$ cat src/rtl/spi_rx_frontend.sv
// SPI mode-0 slave receiver feeding fib_table: synchronizes the raw pins into clk,
// deserializes MSB-first bytes and reports cs_n-delimited frame completion/errors.
module spi_rx_frontend #(
   parameter int SYNC_STAGES = 2,
   parameter int MAX_BYTES   = 41,
   parameter int BYTE_CNT_W  = 6
) (
   input  logic                  clk,
   input  logic                  rst,
   input  logic                  sclk,
   input  logic                  cs_n,
   input  logic                  mosi,
   output logic                  RX_valid,
   output logic [7:0]            data_SPI_to_FIB,
   output logic                  frame_active,
   output logic                  frame_done,
   output logic                  frame_error,
   output logic [BYTE_CNT_W-1:0] byte_count
);

   localparam logic [BYTE_CNT_W-1:0] MAX_CNT = BYTE_CNT_W'(MAX_BYTES);

   typedef enum logic [1:0] {S_IDLE, S_RECV, S_END} state_t;

   state_t                 state, state_nxt;
   logic [SYNC_STAGES-1:0] sclk_sync, cs_sync, mosi_sync;
   logic                   sclk_d;
   logic                   sclk_s, cs_s, mosi_s, rise;
   logic [2:0]             bit_cnt;
   logic [7:0]             shift_reg;
   logic [7:0]             rx_byte;
   logic                   pending;
   logic                   ovf;
   logic                   start, shift_en;

   // cs_n chain resets high so a reset never looks like a frame start
   always_ff @(posedge clk or negedge rst) begin
      if (!rst) begin
         sclk_sync <= '0;
         cs_sync   <= '1;
         mosi_sync <= '0;
         sclk_d    <= 1'b0;
      end else begin
         sclk_sync <= {sclk_sync[SYNC_STAGES-2:0], sclk};
         cs_sync   <= {cs_sync[SYNC_STAGES-2:0], cs_n};
         mosi_sync <= {mosi_sync[SYNC_STAGES-2:0], mosi};
         sclk_d    <= sclk_s;
      end
   end

   assign sclk_s = sclk_sync[SYNC_STAGES-1];
   assign cs_s   = cs_sync[SYNC_STAGES-1];
   assign mosi_s = mosi_sync[SYNC_STAGES-1];
   assign rise   = sclk_s & ~sclk_d;

   always_ff @(posedge clk or negedge rst) begin
      if (!rst) state <= S_IDLE;
      else      state <= state_nxt;
   end

   // cs_n deassertion wins over a coincident sclk rise
   always_comb begin
      state_nxt    = state;
      start        = 1'b0;
      shift_en     = 1'b0;
      frame_active = 1'b0;
      frame_done   = 1'b0;
      frame_error  = 1'b0;
      case (state)
         S_IDLE: begin
            if (!cs_s) begin
               state_nxt = S_RECV;
               start     = 1'b1;
            end
         end
         S_RECV: begin
            frame_active = 1'b1;
            if (cs_s)      state_nxt = S_END;
            else if (rise) shift_en  = 1'b1;
         end
         S_END: begin
            if (bit_cnt == 3'd0 && !ovf) frame_done  = 1'b1;
            else                         frame_error = 1'b1;
            state_nxt = S_IDLE;
         end
         default: state_nxt = S_IDLE;
      endcase
   end

   // A completed byte is parked in rx_byte and presented one clk later
   always_ff @(posedge clk or negedge rst) begin
      if (!rst) begin
         bit_cnt         <= '0;
         shift_reg       <= '0;
         rx_byte         <= '0;
         pending         <= 1'b0;
         ovf             <= 1'b0;
         RX_valid        <= 1'b0;
         data_SPI_to_FIB <= '0;
         byte_count      <= '0;
      end else begin
         RX_valid <= 1'b0;
         if (pending) begin
            RX_valid        <= 1'b1;
            data_SPI_to_FIB <= rx_byte;
            byte_count      <= byte_count + BYTE_CNT_W'(1);
            pending         <= 1'b0;
         end
         if (start) begin
            bit_cnt    <= '0;
            shift_reg  <= '0;
            byte_count <= '0;
            ovf        <= 1'b0;
         end else if (shift_en) begin
            shift_reg <= {shift_reg[6:0], mosi_s};
            bit_cnt   <= bit_cnt + 3'd1;
            if (bit_cnt == 3'd7) begin
               if (byte_count < MAX_CNT) begin
                  rx_byte <= {shift_reg[6:0], mosi_s};
                  pending <= 1'b1;
               end else begin
                  ovf <= 1'b1;
               end
            end
         end
      end
   end

endmodule

$ cat config.mk
export PLATFORM = asap7
export DESIGN_NAME = spi_rx_frontend
export DESIGN_NICKNAME = d
export VERILOG_FILES = /design/src/rtl/spi_rx_frontend.sv
export SDC_FILE = /design/constraint.sdc
export NUM_CORES = 1
export LEC_CHECK = 0
export CAP_MARGIN = 5
export CORE_MARGIN = 1
export CORE_UTILIZATION = 43
export CORNER = TC
export CTS_BUF_LIST = BUFx2_ASAP7_75t_R
export CTS_CLUSTER_DIAMETER = 10
export DETAILED_ROUTE_END_ITERATION = 8
export DONT_BUFFER_PORTS = 1
export SYNTH_ARGS = -nofsm -noshare
export SYNTH_HDL_FRONTEND = slang
export SYNTH_SLANG_ARGS = --single-unit
$ cat constraint.sdc
# times in ps, capacitances in fF
create_clock -name clk -period 370 [get_ports clk]
set_input_delay 18.5 -clock clk [delete_from_list [all_inputs] [get_ports clk]]
set_output_delay 18.5 -clock clk [all_outputs]
set_load 1 [all_outputs]
==> metrics.txt, run 1 <==
# TYPE chip_impl_metric gauge
chip_impl_info{name="status",value="completed"} 1
chip_impl_metric{name="post-route-drc-count",unit=""} 0
chip_impl_metric{name="postLayoutSetupSlackWorst",unit="ps"} 82.6
chip_impl_metric{name="final_nets",unit=""} 230
chip_impl_info{name="yosysMostFrequentCell",value="DFFASRHQNx1"} 1
chip_impl_metric{name="relSlewSlack",unit="%"} 40.6
chip_impl_metric{name="clk_transition_reported_paths",unit="ps"} 40
chip_impl_metric{name="drtAntennaViolNets",unit=""} 0
chip_impl_metric{name="timing.reg2reg.setup_slack",unit="ps"} 83
chip_impl_metric{name="m3RoutedLength",unit="um"} 216
chip_impl_info{name="top_cell_type_by_total_area_after_synthesis",value="DFFASRHQNx1"} 1
chip_impl_info{name="destination_of_the_worst_hold_path",value="cs_sync[0]"} 1
chip_impl_metric{name="clock_skew",unit="ps"} 6.10
chip_impl_metric{name="synthesis.yosys.warnings",unit=""} 1
chip_impl_metric{name="share_of_synthesized_area_occupied_by_flip_flops_and_latches",unit="%"} 61.3
chip_impl_info{name="clock_tree.root_cell",value="BUFx2"} 1
chip_impl_metric{name="antenna_cells_inserted",unit=""} 0
chip_impl_metric{name="viasPerCell",unit=""} 5.77
chip_impl_info{name="crit-reg2reg-capture",value="rx_byte[2]"} 1
chip_impl_metric{name="post_synth_inst_count",unit=""} 165
chip_impl_metric{name="number_of_buffers_inserted_during_clock_tree_synthesis",unit=""} 5
chip_impl_metric{name="floorplan.io_pins",unit=""} 23
chip_impl_metric{name="wl_m2",unit="um"} 158
chip_impl_metric{name="min_path_cells",unit=""} 4
chip_impl_metric{name="ir_drop",unit="mV"} 1.60
chip_impl_info{name="rsz0062_at_grt",value="no"} 1
chip_impl_metric{name="cts-root-to-sink-buffers",unit=""} 2
chip_impl_metric{name="row_count",unit=""} 29
chip_impl_metric{name="detail_route.wl_per_cell",unit="um"} 1.48
chip_impl_metric{name="totalNegativeSetupSlack",unit="ps"} 0
chip_impl_metric{name="grt_pass1_wl",unit="um"} 706
chip_impl_metric{name="final_max_slew_viol_count",unit=""} 0
chip_impl_metric{name="floorplan.initialDensity",unit="%"} 44.0
chip_impl_metric{name="final_period_util",unit="%"} 77.7
chip_impl_metric{name="via_total_after_detailed_routing",unit=""} 1640
chip_impl_info{name="dominantRegCellSynth",value="DFFASRHQNx1"} 1
chip_impl_metric{name="final_wl",unit="um"} 421
chip_impl_info{name="cts_tree",value="built"} 1
chip_impl_metric{name="dp_hpwl",unit="um"} 305
chip_impl_metric{name="powerDensity",unit="nW/um^2"} 5210
chip_impl_info{name="crit-reg2reg-launch",value="state[0]"} 1
chip_impl_metric{name="worst_ep_required_time",unit="ps"} 420
chip_impl_metric{name="iteration_0_drc_count_of_the_detailed_router",unit=""} 34
chip_impl_metric{name="cp_data_arrival_time",unit="ps"} 338
chip_impl_metric{name="finish.instance_area",unit="um^2"} 32.0
chip_impl_metric{name="layout_cell_share_with_drive_strength_beyond_1",unit="%"} 21.2
chip_impl_metric{name="critical_path_peak_fanout",unit=""} 11
chip_impl_metric{name="total_global_route_track_usage",unit="%"} 5.59
chip_impl_metric{name="ys_seq_elements",unit=""} 44
chip_impl_info{name="start_kind",value="flop"} 1
chip_impl_metric{name="m2_grt_util",unit="%"} 11.7
chip_impl_info{name="min_from",value="cs_n"} 1
chip_impl_metric{name="synth_area_per_cell",unit="um^2"} 0.165
chip_impl_metric{name="maxCapViolations",unit=""} 0
chip_impl_metric{name="synth.lib_cells_used.distinct",unit=""} 21
chip_impl_metric{name="grt_max_degree",unit=""} 45
chip_impl_metric{name="area_growth_syn_to_layout",unit="%"} 17.7
chip_impl_metric{name="global_route.usage.m4",unit="%"} 2.36
chip_impl_metric{name="power.static_leakage",unit="nW"} 20.3
chip_impl_metric{name="grtUsagem3",unit="%"} 11.5
chip_impl_info{name="critical_path_class",value="reg2reg"} 1
chip_impl_metric{name="die_area",unit="um^2"} 99.0
chip_impl_info{name="worst_hold_path_type",value="in2reg"} 1
chip_impl_info{name="worstSetupEndpointType",value="flop"} 1
chip_impl_metric{name="port_buffers",unit=""} 0
chip_impl_metric{name="dr.pass1.iters",unit=""} 3
chip_impl_metric{name="syn-cell-area",unit="um^2"} 27.2
chip_impl_metric{name="tightest_slew",unit="ps"} 190
chip_impl_metric{name="worstSkewPairLatency",unit="ps"} 57
chip_impl_metric{name="post_cts.repair.setup_buffers",unit=""} 0
chip_impl_metric{name="core_area",unit="um^2"} 61.7
chip_impl_metric{name="first_global_vias",unit=""} 1556
chip_impl_metric{name="grt.overflow.total",unit=""} 0
chip_impl_metric{name="fmaxAchievable",unit="GHz"} 3.48
chip_impl_metric{name="hold_viol_final",unit=""} 0
chip_impl_metric{name="dpl_cell_area",unit="um^2"} 30.4
chip_impl_metric{name="cts.sinks",unit=""} 44
chip_impl_info{name="grt.busiest_layer",value="M2"} 1
chip_impl_info{name="synth.top_cells.by_count",value="DFFASRHQNx1, INVx1, OA21x2, NAND2x1"} 1
chip_impl_metric{name="synth_top_area_share",unit="%"} 61.3
chip_impl_metric{name="finalWeightedCongestion",unit=""} 0.556
chip_impl_metric{name="place_worst_setup_slack",unit="ps"} 92.4
chip_impl_info{name="cell_types_with_the_largest_area_share_after_synthesis",value="DFFASRHQNx1, OA21x2, NAND2x1, INVx1, AOI21x1"} 1
chip_impl_metric{name="rr_worst_depth",unit=""} 4
chip_impl_metric{name="fillers",unit=""} 313
chip_impl_metric{name="m4WireLength",unit="um"} 37
chip_impl_metric{name="die_w",unit="um"} 9.95
chip_impl_metric{name="postSynth.asyncResetShare",unit="%"} 100
chip_impl_metric{name="final.min_clock_period",unit="ps"} 287
chip_impl_metric{name="finalSetupViolations",unit=""} 0
chip_impl_metric{name="cts.htree.levels",unit=""} 2
chip_impl_metric{name="dieHeight",unit="um"} 9.95
## power by group
| group | leakage (nW) | internal (mW) | switching [mW] | total, mW |
|---|---|---|---|---|
| Sequential | 6.51 | 0.0845 | 0.00279 | 0.0873 |
| Clock | 0.597 | 0.0175 | 0.0468 | 0.0643 |
| Combinational | 13.2 | 0.00480 | 0.0105 | 0.0154 |
| Total | 20.3 | 0.107 | 0.0601 | 0.167 |
## cells by family after synthesis
group,synth area share [%]
AND/OR/NAND/NOR,17.1
AO/OA/AOI/OAI,13.9
buffers and inverters,5.68
flip-flops,61.3
XOR/XNOR,1.77
other,0.161
## critical path: stages, from the launching register on
cell and delay (ps):
DFFASRHQNx1 90, OR4x1 45, OR4x1 68, NOR2x1 58, AOI21x1 20
## layout by cell type (no fill, tap or decap)
master       count
INVx5            1
XNOR2x2          3
AND2x2           3
OA21x2          16
AND5x1           1
NOR2x1           3
OR4x1            2
OR5x1            2
AND4x1           2
NAND2x1         14
AOI21x1          9
OR3x1           10
OR5x2            1
INVx2            1
AND3x1          10
INVx3            1
BUFx2           19
OR2x2            3
OAI21x1          8
INVx1           27
DFFASRHQNx1     44
TIEHIx1         44
AO21x1           2
## area by class of cell
cell class	count	area [um^2]	area share [%]
flip-flops and latches	44	16.7	52.1
multi-input cells	89	8.92	27.9
tie cells	44	1.92	6.01
well taps	58	1.69	5.28
inverters	27	1.18	3.69
repair buffers	14	1.02	3.19
clock buffers	5	0.365	1.14
clock inverters	3	0.233	0.729
## worst max-delay path by stage
stage | to | depth (start not counted) | slack, ps | startpoint
final | rx_byte[2] | 4 | 83 | state[0]
after global routing | rx_byte[2] | 4 | 76 | state[0]
after CTS | rx_byte[2] | 4 | 84 | state[0]
after detailed placement | rx_byte[2] | 4 | 92 | state[0]
after global placement | rx_byte[3] | 4 | 101 | state[0]
after floorplan | ovf | 5 | 114 | state[0]
## through the flow
stage	instances	hold slack [ps]	util [%]	total power [mW]
floorplan	208	-8.17	-	0.0997
global placement	262	-1.83	49.2	0.100
detailed placement	262	-3.78	49.2	0.101
CTS	284	5.23	51.9	0.168
global route	284	2.79	51.9	0.174
finish	284	5.82	51.9	0.167
## repair_timing
action                                 4_1_cts  5_1_grt
hold buffers                                14        0
gates resized for setup                      0        0
endpoints found under the hold margin       47        0
## layer usage
layer / vias to the layer above / share of wire (%)
M7: - / 0
M6: 0 / 0.24
M5: 2 / 1.9
M4: 14 / 8.8
M3: 76 / 51
M2: 935 / 38
M1: 613 / -
(Power assumes the default switching activity.)
==> inputs of run 2 (changes only) <==
==> constraint.sdc (replaced) <==
# times in ps, capacitances in fF
create_clock -name clk -period 260 [get_ports clk]
set_input_delay 13 -clock clk [delete_from_list [all_inputs] [get_ports clk]]
set_output_delay 13 -clock clk [all_outputs]
set_load 1 [all_outputs]
==> metrics.txt, run 2 (synthesized netlist as in run 1, its figures left out) <==
# TYPE chip_impl_metric gauge
chip_impl_metric{name="first_global_vias",unit=""} 1542
chip_impl_metric{name="m3RoutedLength",unit="um"} 212
chip_impl_metric{name="die_area",unit="um^2"} 99.0
chip_impl_info{name="critical_path_class",value="reg2reg"} 1
chip_impl_metric{name="cpPeakStageDelay",unit="ps"} 69
chip_impl_metric{name="numPlacedInstances",unit=""} 267
chip_impl_metric{name="antenna_cells_inserted",unit=""} 0
chip_impl_metric{name="drtAntennaViolNets",unit=""} 0
chip_impl_metric{name="cts-root-to-sink-buffers",unit=""} 2
chip_impl_metric{name="fmaxAchievable",unit="GHz"} 4.09
chip_impl_info{name="status",value="completed"} 1
chip_impl_info{name="worstSetupEndpointType",value="flop"} 1
chip_impl_info{name="cts_tree",value="built"} 1
chip_impl_metric{name="cts.htree.levels",unit=""} 2
chip_impl_metric{name="die_w",unit="um"} 9.95
chip_impl_info{name="rsz0062_at_grt",value="no"} 1
chip_impl_metric{name="dp_hpwl",unit="um"} 305
chip_impl_metric{name="final_max_slew_viol_count",unit=""} 0
chip_impl_metric{name="final_nets",unit=""} 237
chip_impl_metric{name="row_count",unit=""} 29
chip_impl_metric{name="final_period_util",unit="%"} 94.0
chip_impl_info{name="clock_tree.root_cell",value="BUFx2"} 1
chip_impl_metric{name="relSlewSlack",unit="%"} 39.8
chip_impl_metric{name="cts.sinks",unit=""} 44
chip_impl_metric{name="clk_transition_reported_paths",unit="ps"} 41
chip_impl_metric{name="tightest_slew",unit="ps"} 193
chip_impl_info{name="most-common-layout-cells",value="DFFASRHQNx1, TIEHIx1, INVx1"} 1
chip_impl_metric{name="wl_m2",unit="um"} 157
chip_impl_metric{name="port_buffers",unit=""} 0
chip_impl_metric{name="finalSetupViolations",unit=""} 0
chip_impl_metric{name="fin_util",unit="%"} 52.8
chip_impl_metric{name="grt.overflow.total",unit=""} 0
chip_impl_metric{name="via_total_after_detailed_routing",unit=""} 1653
chip_impl_metric{name="floorplan.io_pins",unit=""} 23
chip_impl_metric{name="detail_route.wl_per_cell",unit="um"} 1.45
chip_impl_metric{name="ir_drop",unit="mV"} 2.40
chip_impl_metric{name="post_layout_nonfiller_instances",unit=""} 291
chip_impl_metric{name="viasPerCell",unit=""} 5.68
chip_impl_metric{name="hold_viol_final",unit=""} 0
chip_impl_metric{name="m4WireLength",unit="um"} 40
chip_impl_metric{name="critical_path_peak_fanout",unit=""} 11
chip_impl_metric{name="worst_ep_required_time",unit="ps"} 294
chip_impl_metric{name="iteration_0_drc_count_of_the_detailed_router",unit=""} 47
chip_impl_metric{name="final.min_clock_period",unit="ps"} 245
chip_impl_metric{name="floorplan.initialDensity",unit="%"} 44.0
chip_impl_metric{name="layout_cell_share_with_drive_strength_beyond_1",unit="%"} 24.5
chip_impl_info{name="critical-path-slowest-cell",value="DFFASRHQNx1"} 1
chip_impl_metric{name="post-route-drc-count",unit=""} 0
chip_impl_metric{name="maxCapViolations",unit=""} 0
chip_impl_metric{name="grt_pass1_wl",unit="um"} 702
chip_impl_metric{name="worstSkewPairLatency",unit="ps"} 55
chip_impl_metric{name="powerDensity",unit="nW/um^2"} 7160
chip_impl_metric{name="cp_data_arrival_time",unit="ps"} 279
chip_impl_metric{name="finalWeightedCongestion",unit=""} 0.559
chip_impl_metric{name="clock_skew",unit="ps"} 6.22
chip_impl_metric{name="dr.pass1.iters",unit=""} 3
chip_impl_metric{name="area_growth_syn_to_layout",unit="%"} 19.9
chip_impl_metric{name="dieHeight",unit="um"} 9.95
chip_impl_info{name="crit_path_cell_trace",value="OR4x1 > OR4x2 > OA21x2 > AOI21x1"} 1
chip_impl_metric{name="total_global_route_track_usage",unit="%"} 5.52
chip_impl_metric{name="number_of_buffers_inserted_during_clock_tree_synthesis",unit=""} 5
chip_impl_metric{name="post_cts.repair.setup_buffers",unit=""} 0
chip_impl_metric{name="final_wl",unit="um"} 421
chip_impl_info{name="start_kind",value="flop"} 1
chip_impl_metric{name="core_area",unit="um^2"} 61.7
chip_impl_info{name="worst_hold_path_type",value="in2async"} 1
chip_impl_metric{name="grt_max_degree",unit=""} 45
chip_impl_metric{name="design_power_total",unit="mW"} 0.233
chip_impl_metric{name="power.static_leakage",unit="nW"} 21.4
[run 2: timing repair]
item                       CTS  global route
hold buffers                14             2
resized for setup            1             1
cloned                       0             0
hold endpoints to repair    47             2
setup endpoints to repair    8             9
[run 2: area by class of cell]
cell class                 count  area (um^2)
fill                         334         29.1
sequential                    44         16.7
multi-input combinational     89         9.00
tie                           44         1.92
tap                           58         1.69
timing repair buffer          21         1.60
inverter                      27         1.18
clock buffer                   5        0.365
clock inverter                 3        0.175
[run 2: stage by stage]
| step | area [um^2] | setup TNS [ps] | worst slack [ps] | hold WS, ps |
|---|---|---|---|---|
| after global routing | 32.6 | 0 | 7.72 | 0.826 |
| after global placement | 30.8 | 0 | 5.82 | -7.38 |
| final | 32.6 | 0 | 15.5 | 1.32 |
| after floorplan | 29.1 | 0 | 3.98 | -13.7 |
| after CTS | 32.5 | 0 | 4.37 | 0.172 |
| after detailed placement | 30.8 | -10.9 | -1.88 | -7.83 |
[run 2: path summary, 6_finish.rpt]
path / slack [ps] / startpoint / to / cells past startpoint
min in group clk: 6 / cs_n / cs_sync[0] / 4
worst min-delay path: 1 / rst / byte_count[3] / 2
worst max register to register: 15 / bit_cnt[2] / rx_byte[0] / 4
max in group asynchronous: 171 / rst / cs_sync[1] / 2
worst max-delay path: 15 / bit_cnt[2] / rx_byte[0] / 4
worst min register to register: 45 / mosi_sync[0] / mosi_sync[1] / 1
[run 2: report_power, final]
group	total [mW]	switching (mW)	internal [mW]
Sequential	0.123	0.00273	0.120
Clock	0.0854	0.0627	0.0227
Combinational	0.0250	0.0166	0.00839
Total	0.233	0.0820	0.151
[run 2: critical path: cells and delay by family (launching register included)]
family | cells | cell delay, ps
AO/OA/AOI/OAI | 2 | 48
AND/OR/NAND/NOR | 2 | 107
flip-flops | 1 | 69
[run 2: routing by layer]
metal | share of wire (%) | vias up | GRT usage [%]
M5 | 2.6 | 0 | 1.60
M7 | 0 | - | 0
M2 | 37 | 940 | 11.7
M4 | 9.5 | 12 | 2.77
M1 | - | 627 | -
M3 | 50 | 74 | 11.0
M6 | 0 | 0 | 0
==> inputs of run 3 (changes only) <==
--- a/config.mk
+++ b/config.mk
@@ -13,6 +13,7 @@
 export CTS_CLUSTER_DIAMETER = 10
 export DETAILED_ROUTE_END_ITERATION = 8
 export DONT_BUFFER_PORTS = 1
+export REMOVE_ABC_BUFFERS = 1
 export SYNTH_ARGS = -nofsm -noshare
 export SYNTH_HDL_FRONTEND = slang
 export SYNTH_SLANG_ARGS = --single-unit
==> metrics.txt, run 3 (synthesized netlist as in run 1, its figures left out) <==
# TYPE chip_impl_metric gauge
chip_impl_info{name="status",value="completed"} 1
chip_impl_metric{name="floorplan.io_pins",unit=""} 23
chip_impl_metric{name="clk_transition_reported_paths",unit="ps"} 38
chip_impl_metric{name="final_wl",unit="um"} 439
chip_impl_metric{name="finalWeightedCongestion",unit=""} 0.548
chip_impl_info{name="critical_path_class",value="reg2reg"} 1
chip_impl_metric{name="detail_route.wl_per_cell",unit="um"} 1.51
chip_impl_info{name="worstSetupEndpointType",value="flop"} 1
chip_impl_metric{name="place_worst_setup_slack",unit="ps"} -1.73
chip_impl_metric{name="cts.htree.levels",unit=""} 2
chip_impl_metric{name="grt.overflow.total",unit=""} 0
chip_impl_metric{name="dp_hpwl",unit="um"} 311
chip_impl_info{name="start_kind",value="flop"} 1
chip_impl_metric{name="global_route.usage.m4",unit="%"} 2.32
chip_impl_metric{name="total_global_route_track_usage",unit="%"} 5.81
chip_impl_metric{name="tightest_slew",unit="ps"} 189
chip_impl_info{name="grt.busiest_layer",value="M3"} 1
chip_impl_metric{name="core_area",unit="um^2"} 61.7
chip_impl_metric{name="cts-root-to-sink-buffers",unit=""} 2
chip_impl_metric{name="final_nets",unit=""} 238
chip_impl_info{name="clock_tree.root_cell",value="BUFx2"} 1
chip_impl_metric{name="area_growth_syn_to_layout",unit="%"} 20.1
chip_impl_metric{name="antenna_cells_inserted",unit=""} 0
chip_impl_metric{name="dieHeight",unit="um"} 9.95
chip_impl_metric{name="finalSetupViolations",unit=""} 0
chip_impl_metric{name="via_total_after_detailed_routing",unit=""} 1664
chip_impl_metric{name="floorplan.initialDensity",unit="%"} 44.0
chip_impl_metric{name="first_global_vias",unit=""} 1528
chip_impl_metric{name="dr.pass1.iters",unit=""} 3
chip_impl_metric{name="drtAntennaViolNets",unit=""} 0
chip_impl_info{name="most-common-layout-cells",value="DFFASRHQNx1, TIEHIx1, INVx1"} 1
chip_impl_metric{name="clock_power_share",unit="%"} 35.7
chip_impl_metric{name="grt_pass1_wl",unit="um"} 724
chip_impl_info{name="cts_tree",value="built"} 1
chip_impl_info{name="crit_path_cell_trace",value="OR4x1 > OR4x2 > OA21x2 > AOI21x1"} 1
chip_impl_metric{name="row_count",unit=""} 29
chip_impl_metric{name="maxCapViolations",unit=""} 0
chip_impl_metric{name="cp_data_arrival_time",unit="ps"} 282
chip_impl_metric{name="ir_drop",unit="mV"} 2.05
chip_impl_metric{name="postLayoutSetupSlackWorst",unit="ps"} 12.0
chip_impl_metric{name="die_area",unit="um^2"} 99.0
chip_impl_metric{name="port_buffers",unit=""} 0
chip_impl_metric{name="cts.sinks",unit=""} 44
chip_impl_metric{name="final_max_slew_viol_count",unit=""} 0
chip_impl_metric{name="powerDensity",unit="nW/um^2"} 7070
chip_impl_metric{name="finish.instance_area",unit="um^2"} 32.6
chip_impl_info{name="critical-path-slowest-cell",value="DFFASRHQNx1"} 1
chip_impl_metric{name="number_of_buffers_inserted_during_clock_tree_synthesis",unit=""} 5
chip_impl_metric{name="post-route-drc-count",unit=""} 0
chip_impl_metric{name="die_w",unit="um"} 9.95
chip_impl_metric{name="clock_skew",unit="ps"} 5.56
chip_impl_metric{name="m2_grt_util",unit="%"} 12.1
chip_impl_metric{name="iteration_0_drc_count_of_the_detailed_router",unit=""} 34
chip_impl_metric{name="pwr-share-comb",unit="%"} 10.9
chip_impl_metric{name="critical_path_peak_fanout",unit=""} 11
chip_impl_metric{name="netSwitchingFraction",unit="%"} 34.7
chip_impl_metric{name="final_period_util",unit="%"} 95.4
chip_impl_info{name="worst_hold_path_type",value="in2reg"} 1
chip_impl_metric{name="grtUsagem3",unit="%"} 12.2
chip_impl_metric{name="relSlewSlack",unit="%"} 41.1
chip_impl_metric{name="dpl_cell_area",unit="um^2"} 30.9
chip_impl_metric{name="power_report.internal_total",unit="mW"} 0.151
chip_impl_metric{name="worst_ep_required_time",unit="ps"} 294
chip_impl_metric{name="power.share.sequential",unit="%"} 53.3
chip_impl_metric{name="grt_max_degree",unit=""} 45
chip_impl_metric{name="fmaxAchievable",unit="GHz"} 4.03
chip_impl_metric{name="worstSkewPairLatency",unit="ps"} 54
chip_impl_metric{name="viasPerCell",unit=""} 5.72
chip_impl_metric{name="p_switching",unit="mW"} 0.0801
chip_impl_metric{name="cpPeakStageDelay",unit="ps"} 69
chip_impl_metric{name="layout_cell_share_with_drive_strength_beyond_1",unit="%"} 24.5
chip_impl_metric{name="power.static_leakage",unit="nW"} 21.5
chip_impl_metric{name="hold_viol_final",unit=""} 0
chip_impl_metric{name="final.min_clock_period",unit="ps"} 248
chip_impl_info{name="rsz0062_at_grt",value="no"} 1
[run 3: cell type report]
| type | count | area (um^2) |
|---|---|---|
| clock buffers | 5 | 0.365 |
| clock inverters | 2 | 0.117 |
| fillers | 330 | 29.1 |
| inverters | 27 | 1.18 |
| multi-input cells | 89 | 9.00 |
| flip-flops and latches | 44 | 16.7 |
| well taps | 58 | 1.69 |
| tie cells | 44 | 1.92 |
| repair buffers | 22 | 1.69 |
[run 3: per-layer routing]
layer | vias to the layer above | part of all wire (%) | routed length, um
M7 | - | 0 | 0
M6 | 0 | 0 | 0
M5 | 0 | 2.7 | 12
M4 | 17 | 9.6 | 42
M3 | 84 | 53 | 231
M2 | 935 | 35 | 152
M1 | 628 | - | -
[run 3: final timing paths]
path / from / to / slack, ps / cells past startpoint
worst max-delay path: state[0] / rx_byte[6] / 12 / 4
worst min-delay path: sclk / sclk_sync[0] / 4 / 4
worst max register to register: state[0] / rx_byte[6] / 12 / 4
worst min register to register: cs_sync[0] / cs_sync[1] / 46 / 1
max in group asynchronous: rst / cs_sync[0] / 173 / 2
min in group asynchronous: rst / byte_count[3] / 5 / 2
[run 3: worst max-delay path: cells and delay by family, from the launching register on]
family / cells / cell delay (ps)
and+or+nand+nor: 2 / 106
DFF: 1 / 69
AOI/OAI and AO/OA: 2 / 50
[run 3: timing repair]
action	in CTS	in global routing
setup endpoints to repair	8	9
gates resized for setup	1	1
hold endpoints to repair	47	2
setup buffers	0	0
hold buffers	14	2
[run 3: stage by stage]
stage	total power, mW	setup TNS, ps	utilization, %	std cells	hold slack (ps)
detailed placement	0.145	-9.46	50.1	268	-7.31
CTS	0.232	0	52.6	289	0.744
global route	0.240	0	52.9	291	0.0939
finish	0.231	0	52.9	291	4.26
floorplan	0.141	0	-	204	-13.7
global placement	0.144	0	50.1	268	-7.14
[run 3: power groups by stage]
| stage | clock [mW] | sequential, mW | combinational, mW |
|---|---|---|---|
| floorplan | 0 | 0.128 | 0.0131 |
| global placement | 0 | 0.127 | 0.0170 |
| detailed placement | 0 | 0.128 | 0.0172 |
| CTS | 0.0843 | 0.123 | 0.0245 |
| global route | 0.0899 | 0.123 | 0.0270 |
| finish | 0.0824 | 0.123 | 0.0252 |
